<file path="src/rtl/overload_frame_if.sv">
// Bus between the interframe-space stage and the overload frame generator.
// The master side issues requests and observes the bus; the slave side is the generator.
interface overload_frame_if #(
    parameter int MAX_OVERLOADS = 2
);
    localparam int CNT_W = $clog2(MAX_OVERLOADS + 1);

    logic             canRX;
    logic             isOverload;
    logic             isStart;
    logic             canTX;
    logic             endOverload;
    logic             overloadActive;
    logic             bitError;
    logic             formError;
    logic             dominantError;
    logic             limitReached;
    logic [CNT_W-1:0] overloadCount;

    modport master (
        output canRX, isOverload, isStart,
        input  canTX, endOverload, overloadActive, bitError, formError,
               dominantError, limitReached, overloadCount
    );

    modport slave (
        input  canRX, isOverload, isStart,
        output canTX, endOverload, overloadActive, bitError, formError,
               dominantError, limitReached, overloadCount
    );
endinterface

</file>
<file path="src/rtl/overload_frame.sv">
// CAN overload frame generator: drives the dominant flag, rides out superposed flags,
// checks the recessive delimiter and limits back-to-back overload frames.
module overload_frame #(
    parameter int FLAG_BITS     = 6,
    parameter int DELIM_BITS    = 8,
    parameter int DOM_LIMIT     = 8,
    parameter int MAX_OVERLOADS = 2
) (
    input  logic           samplePoint,
    input  logic           resetN,
    overload_frame_if.slave bus
);
    localparam int BIT_MAX = (FLAG_BITS > DELIM_BITS) ? FLAG_BITS : DELIM_BITS;
    localparam int BIT_W   = $clog2(BIT_MAX + 1);
    localparam int DOM_W   = $clog2(DOM_LIMIT + 1);
    localparam int CNT_W   = $clog2(MAX_OVERLOADS + 1);

    typedef enum logic [1:0] {IDLE, FLAG, WAIT, DELIM} state_t;

    state_t           state_q;
    logic [BIT_W-1:0] bit_cnt_q;
    logic [DOM_W-1:0] dom_cnt_q;
    logic [CNT_W-1:0] cnt_q, cnt_d;
    logic             can_tx_q, active_q;
    logic             end_q, bit_err_q, form_err_q, dom_err_q, limit_q;
    logic             accept;

    assign accept = bus.isOverload && (state_q == IDLE) && (cnt_q < CNT_W'(MAX_OVERLOADS));

    // isStart clears first so a same-edge accepted request leaves the count at one.
    // NOTE: every always_comb output gets a default first so no latch is inferred.
    always_comb begin
        cnt_d = bus.isStart ? '0 : cnt_q;
        if (accept) cnt_d = cnt_d + CNT_W'(1);
    end

    // NOTE: state is updated with <= only, so every branch sees the pre-edge values.
    always_ff @(posedge samplePoint) begin
        if (!resetN) begin
            state_q    <= IDLE;
            can_tx_q   <= 1'b1;
            active_q   <= 1'b0;
            end_q      <= 1'b0;
            bit_err_q  <= 1'b0;
            form_err_q <= 1'b0;
            dom_err_q  <= 1'b0;
            limit_q    <= 1'b0;
            cnt_q      <= '0;
            bit_cnt_q  <= '0;
            dom_cnt_q  <= '0;
        end else begin
            end_q      <= 1'b0;
            bit_err_q  <= 1'b0;
            form_err_q <= 1'b0;
            dom_err_q  <= 1'b0;
            limit_q    <= 1'b0;
            cnt_q      <= cnt_d;
            unique case (state_q)
                IDLE: begin
                    if (accept) begin
                        state_q   <= FLAG;
                        can_tx_q  <= 1'b0;
                        active_q  <= 1'b1;
                        bit_cnt_q <= '0;
                    end else if (bus.isOverload) begin
                        limit_q <= 1'b1;
                    end
                end
                FLAG: begin
                    bit_cnt_q <= bit_cnt_q + BIT_W'(1);
                    if (bus.canRX) begin
                        bit_err_q <= 1'b1;
                        can_tx_q  <= 1'b1;
                        active_q  <= 1'b0;
                        state_q   <= IDLE;
                    end else if (bit_cnt_q == BIT_W'(FLAG_BITS - 1)) begin
                        can_tx_q  <= 1'b1;
                        dom_cnt_q <= '0;
                        state_q   <= WAIT;
                    end
                end
                WAIT: begin
                    // The first recessive bit seen here is already delimiter bit 1.
                    if (bus.canRX) begin
                        bit_cnt_q <= BIT_W'(1);
                        state_q   <= DELIM;
                    end else if (dom_cnt_q == DOM_W'(DOM_LIMIT - 1)) begin
                        dom_err_q <= 1'b1;
                        dom_cnt_q <= '0;
                    end else begin
                        dom_cnt_q <= dom_cnt_q + DOM_W'(1);
                    end
                end
                DELIM: begin
                    if (bus.canRX) begin
                        bit_cnt_q <= bit_cnt_q + BIT_W'(1);
                        if (bit_cnt_q == BIT_W'(DELIM_BITS - 1)) begin
                            end_q    <= 1'b1;
                            active_q <= 1'b0;
                            state_q  <= IDLE;
                        end
                    end else begin
                        form_err_q <= 1'b1;
                        active_q   <= 1'b0;
                        state_q    <= IDLE;
                    end
                end
            endcase
        end
    end

    assign bus.canTX          = can_tx_q;
    assign bus.overloadActive = active_q;
    assign bus.endOverload    = end_q;
    assign bus.bitError       = bit_err_q;
    assign bus.formError      = form_err_q;
    assign bus.dominantError  = dom_err_q;
    assign bus.limitReached   = limit_q;
    assign bus.overloadCount  = cnt_q;
endmodule
</file>
<file path="src/flat_wrapper.sv">
// flat-port wrapper written by rule: the top's interface ports become plain ports
module overload_frame_flat 
#(
    parameter int FLAG_BITS     = 6,
    parameter int DELIM_BITS    = 8,
    parameter int DOM_LIMIT     = 8,
    parameter int MAX_OVERLOADS = 2
)
  (samplePoint, resetN, bus_canRX, bus_isOverload, bus_isStart, bus_canTX, bus_endOverload, bus_overloadActive, bus_bitError, bus_formError, bus_dominantError, bus_limitReached, bus_overloadCount);
  overload_frame_if #(.MAX_OVERLOADS(MAX_OVERLOADS)) bus_i ();
  input  logic samplePoint;
  input  logic resetN;
  input wire logic [$bits(bus_i.canRX)-1:0] bus_canRX;
  input wire logic [$bits(bus_i.isOverload)-1:0] bus_isOverload;
  input wire logic [$bits(bus_i.isStart)-1:0] bus_isStart;
  output wire logic [$bits(bus_i.canTX)-1:0] bus_canTX;
  output wire logic [$bits(bus_i.endOverload)-1:0] bus_endOverload;
  output wire logic [$bits(bus_i.overloadActive)-1:0] bus_overloadActive;
  output wire logic [$bits(bus_i.bitError)-1:0] bus_bitError;
  output wire logic [$bits(bus_i.formError)-1:0] bus_formError;
  output wire logic [$bits(bus_i.dominantError)-1:0] bus_dominantError;
  output wire logic [$bits(bus_i.limitReached)-1:0] bus_limitReached;
  output wire logic [$bits(bus_i.overloadCount)-1:0] bus_overloadCount;
  assign bus_i.canRX = bus_canRX;
  assign bus_i.isOverload = bus_isOverload;
  assign bus_i.isStart = bus_isStart;
  assign bus_canTX = bus_i.canTX;
  assign bus_endOverload = bus_i.endOverload;
  assign bus_overloadActive = bus_i.overloadActive;
  assign bus_bitError = bus_i.bitError;
  assign bus_formError = bus_i.formError;
  assign bus_dominantError = bus_i.dominantError;
  assign bus_limitReached = bus_i.limitReached;
  assign bus_overloadCount = bus_i.overloadCount;
  overload_frame #(.FLAG_BITS(FLAG_BITS), .DELIM_BITS(DELIM_BITS), .DOM_LIMIT(DOM_LIMIT), .MAX_OVERLOADS(MAX_OVERLOADS)) u_core (.samplePoint(samplePoint), .resetN(resetN), .bus(bus_i));
endmodule
</file>
<file path="config.mk">
export PLATFORM = asap7
export DESIGN_NAME = overload_frame_flat
export DESIGN_NICKNAME = d
export VERILOG_FILES = /design/src/rtl/overload_frame_if.sv /design/src/rtl/overload_frame.sv /design/src/flat_wrapper.sv
export SDC_FILE = /design/constraint.sdc
export NUM_CORES = 1
export LEC_CHECK = 0
export BUFFER_PORTS_ARGS = -buffer_cell BUFx2_ASAP7_75t_R
export CELL_PAD_IN_SITES_DETAIL_PLACEMENT = 1
export CELL_PAD_IN_SITES_GLOBAL_PLACEMENT = 1
export CORE_MARGIN = 1.2
export CORE_UTILIZATION = 40
export CORNER = BC
export DETAILED_ROUTE_END_ITERATION = 12
export GPL_ROUTABILITY_DRIVEN = 0
export PLACE_DENSITY_LB_ADDON = 0.1
export SLEW_MARGIN = 10
export SYNTH_ARGS = -nofsm -noshare
export SYNTH_HDL_FRONTEND = slang
export SYNTH_SLANG_ARGS = --single-unit
export TNS_END_PERCENT = 30
</file>
<file path="constraint.sdc">
# times in ps, capacitances in fF
create_clock -name samplePoint -period 140 [get_ports samplePoint]
set_input_delay 21 -clock samplePoint [delete_from_list [all_inputs] [get_ports samplePoint]]
set_output_delay 21 -clock samplePoint [all_outputs]
set_load 5 [all_outputs]
</file>
==> results.md, run 1 <==
* Outcome: complete, but fails checks
* Failing checks: negative setup slack
* Synth unique cells at 30
* Fraction of registers with async set/reset at 0%
* Max Cap Viol at 0
* Global-route total usage across every layer at around 5.5%
* Core Area at between 30 and 40 um2
* Fraction of the yosys area taken by sequential cells at around two fifths
* Largest area contributor in the netlist: DFFHQNx1
* List of most frequent post-synthesis cells: INVx1 (21), DFFHQNx1 (19), NAND2x1 (8), OA21x2 (7)
* Row Count at 21
* Nets at 156
* Synth Cell Area at roughly 14 um2
* Worst Hold Class: in -> reg
* Min Tclk post-route at 146 ps
* IO Pins at 14
* Worst Slack Setup Final at -6.01 ps
* CP required at 175 ps
* #FFs+latches synth at 19
* Vias/cell at a little under 6
* Area Overhead vs Synth at 30.4%
* PwrDens at between 20000 and 30000 nW/um2
* Max-slew violations at 0
* Initial DRC count at 46
* Clock Skews at around 3 ps
* Clk buf depth at 2
* Clk sinks at 19
* TritonCTS clock tree: built
* CP Launch Type: flip-flop
* RSZ-0062 raised after global routing: yes
* Multi-input gate area at 7.33 um2
* Die Span Y at 8.36 um
* Yosys warning total at 1
* Fmax at about 6800 MHz
* Leakage at roughly 0.012 uW
* # setup viols final at 4
* Top post-synthesis cells by area: DFFHQNx1 (39%), INVx1 (6.5%), OA21x2 (5.0%)
* Hpwl dp at 231 um
* Root Buffer Master: BUFx2
* Kind of critical path: reg -> reg
* Ant diodes at 0
* Total CTS buffers at 3
* Syn nets at 120
* Crit path max fanout at 4
* Fillers at 263
* First-pass GRT wire length at 493 um
* Slew margin rel. at 83.0%
* Final core utilization at a little under three fifths
* Synth Flop Type: DFFHQNx1
* Clock latency on the worst-skew pair at 35 ps
* Share of cells above drive strength 1 at 48.7%
* Worst-path clk slew at 26 ps
* Die X-Extent at 8.36 um
* Global route overflow at 0
* Drt total wl at between 200 and 300 um
* Reg area at 5.54 um2
* Router iterations before antenna repair at 2
* Final hold slack at 9.21 ps
* Crit end category: flip-flop
* Antenna Violating Nets Remaining at 0
* Largest net degree at the start of global routing at 20
* Post-synthesis area per instance at between 0.1 and 0.15 um2
* Period utilisation layout at 104%
* H-tree levels at 1
* VDD IR max at roughly 11 mV
* Wire per inst at 1.55 um
* Slew at the pin closest to its max-slew limit at 54.5 ps
* Most frequent cell after synthesis: INVx1
* Fin. Hold Viols at 0
* Die ar. at 69.9 um2
* Initial Utilization at 42.6%
* DRC violations left at 0
* Top cell type's share of synthesized area at 39.0%
* Number of port buffers at 13
* Setup TNS at -13.7 ps
* Mapped Cells at 115
* Arr. time, crit path at 181 ps
* Vias in the first global route at between 1000 and 1500
* Total number of vias at 1132
-- cell type report --
type | count | area share [%]
sequential | 19 | 29.9
timing repair buffer | 36 | 16.9
multi-input combinational | 69 | 39.6
clock buffer | 4 | 1.57
tap | 42 | 6.61
inverter | 22 | 5.35
-- timing repair --
action	in CTS	in global routing
hold buffers	0	0
resized for setup	2	4
pin swaps	3	9
setup endpoints to repair	6	13
setup buffers	0	2
-- sequential cells by signal, indices dropped and copies added, names as in the netlist --
name	count
u_core.bus.formError	1
u_core.bus.overloadActive	1
u_core.bus.limitReached	1
u_core.bus.overloadCount	2
u_core.bit_cnt_q	4
u_core.bus.endOverload	1
u_core.bus.bitError	1
u_core.bus.dominantError	1
u_core.dom_cnt_q	4
u_core.bus.canTX	1
u_core.state_q	2
-- worst paths after layout --
kind                                     from  cells after the start  slack (ps)                             endpoint
max            u_core.state_q[1]$_SDFFE_PN0P_                      4          -6     u_core.bit_cnt_q[0]$_SDFFE_PN0P_
min                                    resetN                      2           9        u_core.bus.canTX$_SDFFE_PN1P_
max reg2reg    u_core.state_q[1]$_SDFFE_PN0P_                      4          -6     u_core.bit_cnt_q[0]$_SDFFE_PN0P_
min reg2reg  u_core.dom_cnt_q[3]$_SDFFE_PN0P_                      1          37  u_core.bus.dominantError$_SDFF_PP0_
-- cell families after synthesis --
kind of cell,synth area share [%]
AND/OR/NAND/NOR,27.6
flip-flops,39.0
buffers and inverters,10.7
XOR/XNOR,1.13
AO/OA/AOI/OAI,21.6
-- routing by layer --
metal / GRT usage (%) / up-vias / wire length [um]
M2: 11.2 / 618 / 124
M4: 1.38 / 13 / 11
M7: 0 / - / 0
M3: 11.9 / 33 / 150
M6: 0 / 0 / 0
M5: 2.36 / 0 / 11
M1: - / 468 / -
-- stage by stage --
stage               std cells  area [um2]  setup WS (ps)  power [uW]
global placement          186        17.7          -5.91         390
global route              192        18.5          -10.3         513
detailed placement        186        17.7          -10.3         391
CTS                       190        18.1          -5.77         489
finish                    192        18.5          -6.01         496
floorplan                 115        14.2          -6.98         350
-- cells in the final DEF (no fill, tap or decap), drive strengths merged --
master	count
OA33	1
XNOR2	1
NAND2	8
OAI21	2
OA211	5
OA21	7
BUF	40
OAI22	2
AO32	4
INV	22
OR2	4
AND2	6
NOR2	3
AND3	6
OR5	1
AO221	1
DFFHQN	19
AND5	2
AO21	3
AND4	5
OA31	1
OR4	2
OR3	5
-- worst max-delay path, stage by stage, from the launching register on --
cell	delay, ps
DFFHQNx1	50
AND4x2	34
OAI22x1	14
OR3x1	22
OA211x2	25
-- report_power, final --
group          internal [uW]  leakage [uW]  total, uW  switching, uW
clock                   38.3      0.000174        104           65.9
sequential               222       0.00309        231           8.92
combinational           83.5       0.00917        161           77.8
Note: power is estimated with default switching activity, not from simulation.
==> run 2: changes to the inputs <==
SETUP_SLACK_MARGIN = 2.0   (was unset)
==> run 2 against run 1 <==
Effect of this change: the run still ends with negative setup slack unresolved; critical path depth did not move; register-to-register slack is essentially flat; die area unchanged; core utilization about the same; clock power about the same; global-route usage rose by 0.12 points; non-clock buffer count up 2; critical path type unchanged; critical endpoint unchanged; largest cell class unchanged; highest routed layer unchanged.
==> results.md, run 2 (same netlist as run 1, synthesis figures left out) <==
* Outcome: complete, but fails checks (unchanged)
* Failing checks: negative setup slack (unchanged)
* DP Cell Count at 186 (unchanged)
* TritonCTS clock tree: built (unchanged)
* Worst hold path cell count at 2 (unchanged)
* Drt total wl at 305 um (was 298 um)
* Delay-heaviest family, CP: simple AND/OR/NAND/NOR gates (unchanged)
* RSZ-0062 raised after global routing: yes (unchanged)
* Worst Hold Class: in -> reg (unchanged)
* Total CTS buffers at 3 (unchanged)
* Largest net degree at the start of global routing at 20 (unchanged)
* Slowest-stage cell, CP: DFFHQNx1 (unchanged)
* Router iterations before antenna repair at 2 (unchanged)
* CP Depth at 4 (unchanged)
* Share of cells above drive strength 1 at 49.3% (was 48.7%)
* Post-Layout Cell Count at 194 (was 192)
* Crit end category: flip-flop (unchanged)
* Row Count at 21 (unchanged)
* Fillers at 269 (was 263)
* Worst reg-to-reg path cell count at 4 (unchanged)
* Number of port buffers at 13 (unchanged)
* Ant diodes at 0 (unchanged)
* Min Tclk post-route at 147 ps (was 146 ps)
* Crit-path cells: AND4x2, OAI22x1, OR3x1, OA211x2 (unchanged)
* Slew at the pin closest to its max-slew limit at 55.5 ps (was 54.5 ps)
* Slew margin rel. at 82.6% (was 83.0%)
* H-tree levels at 1 (unchanged)
* Buf/Inv on CP at 0 (unchanged)
* Max incr delay on CP at 51 ps (was 50 ps)
* Clock Skews at 2.74 ps (was 2.96 ps)
* Reg-to-reg setup timing slack at -7 ps (was -6 ps)
* Gate power share at 32.3% (was 32.5%)
* Clock power frac at 21.2% (was 21.0%)
* Final core utilization at 55.5% (about the same)
* Worst Slack Setup Final at -7.04 ps (was -6.01 ps)
* Period utilisation layout at 105% (was 104%)
* Wire per inst at 1.57 um (was 1.55 um)
* Clk buf depth at 2 (unchanged)
* Initial Utilization at 42.6% (unchanged)
* VDD IR max at 10.9 mV (about the same)
* Fin. Hold Viols at 0 (unchanged)
* Hold Startpoint: resetN (unchanged)
* # setup viols final at 4 (unchanged)
* Die X-Extent at 8.36 um (unchanged)
* Worst-path clk slew at 26 ps (about the same)
* Place WS at -10.3 ps (unchanged)
* Max Cap Viol at 0 (unchanged)
* Nets at 158 (was 156)
* Reg-to-Reg End: u_core.bit_cnt_q[0]$_SDFFE_PN0P_ (unchanged)
* Psw at 153 uW (about the same)
* Root Buffer Master: BUFx2 (unchanged)
* Worst r2r src: u_core.state_q[1]$_SDFFE_PN0P_ (unchanged)
* Die ar. at 69.9 um2 (unchanged)
* Antenna Violating Nets Remaining at 0 (unchanged)
* PwrDens at 26700 nW/um2 (was 26800 nW/um2)
* Clock latency on the worst-skew pair at 34 ps (was 35 ps)
* Fin area at 18.5 um2 (about the same)
* Initial DRC count at 25 (was 46)
* Placed Area at 17.7 um2 (unchanged)
* Most frequent cells in the layout: BUFx3 (24), INVx1 (20), DFFHQNx1 (19) (was INVx1 (20), BUFx3 (20), DFFHQNx1 (19))
* CP Launch Type: flip-flop (unchanged)
* Core Area at 33.4 um2 (unchanged)
* Area Overhead vs Synth at 30.5% (was 30.4%)
* Setup TNS at -14.0 ps (was -13.7 ps)
* IO Pins at 14 (unchanged)
* DRC violations left at 0 (unchanged)
* Seq pwr share at 46.5% (about the same)
* Hpwl dp at 231 um (unchanged)
* First-pass GRT wire length at 499 um (was 493 um)
* Commonest non-fill, non-tap cell in the layout: BUFx3
* Max-slew violations at 0 (unchanged)
* Leakage at 0.0123 uW (was 0.0124 uW)
* Vias in the first global route at 1163 (was 1154)
* Hold endpoint: u_core.bus.canTX$_SDFFE_PN1P_ (unchanged)
* CP required at 175 ps (about the same)
* Global-route total usage across every layer at 5.62% (was 5.50%)
* Fmax at 6800 MHz (was 6850 MHz)
* P_int at 342 uW (was 344 uW)
* Arr. time, crit path at 182 ps (was 181 ps)
* Total number of vias at 1165 (was 1132)
* Switch share at 30.9% (was 30.8%)
* Die Span Y at 8.36 um (unchanged)
* Kind of critical path: reg -> reg (unchanged)
* Vias/cell at 6.01 (was 5.90)
* Global route overflow at 0 (unchanged)
* Crit path max fanout at 4 (unchanged)
* Biggest regs: u_core.bit_cnt_q (4), u_core.dom_cnt_q (4) (unchanged)
* Clk sinks at 19 (unchanged)
[run 2: how the worst max path moves through the flow]
stage | start | end | slack (ps)
final | u_core.state_q[1]$_SDFFE_PN0P_ | u_core.bit_cnt_q[0]$_SDFFE_PN0P_ | -7
after global routing | u_core.state_q[1]$_SDFFE_PN0P_ | u_core.bus.dominantError$_SDFF_PP0_ | -10
after CTS | u_core.state_q[1]$_SDFFE_PN0P_ | u_core.bit_cnt_q[0]$_SDFFE_PN0P_ | -6
after detailed placement | u_core.state_q[1]$_SDFFE_PN0P_ | u_core.bit_cnt_q[0]$_SDFFE_PN0P_ | -10
after global placement | u_core.state_q[1]$_SDFFE_PN0P_ | u_core.bit_cnt_q[0]$_SDFFE_PN0P_ | -6
after floorplan | u_core.state_q[1]$_SDFFE_PN0P_ | u_core.bus.dominantError$_SDFF_PP0_ | -7
[run 2: metrics by stage]
step	hold WS, ps	power, uW
after floorplan	27.4	350
after global placement	35.7	390
after detailed placement	36.5	391
after CTS	8.71	491
after global routing	9.99	510
final	9.45	495
[run 2: repair_timing]
action / 4_1_cts / 5_1_grt
pin swaps: 7 / 13
setup endpoints to repair: 11 / 14
setup buffers: 1 / 3
resized for setup: 2 / 3
hold buffers: 0 / 0
gates cloned: 0 / 0
[run 2: cell type report]
class / count / area [um2] / share of cell area (%)
clock buffers: 4 / 0.292 / 1.57
inverters: 22 / 0.991 / 5.35
multi-input cells: 69 / 7.29 / 39.3
flip-flops and latches: 19 / 5.54 / 29.9
well taps: 42 / 1.22 / 6.61
repair buffers: 38 / 3.19 / 17.2
[run 2: metal layers]
layer	global-route usage (%)	vias to the layer above	wire, um
M4	1.38	13	11
M3	12.2	41	153
M1	-	472	-
M6	0	0	0
M2	11.3	639	128
M5	2.36	0	11
M7	0	-	0
[run 2: power groups by stage]
stage / logic (uW) / registers (uW) / clock network (uW)
after floorplan: 110 / 240 / 0
after global placement: 152 / 238 / 0
after detailed placement: 153 / 238 / 0
after CTS: 155 / 230 / 105
after global routing: 167 / 231 / 112
final: 160 / 230 / 105
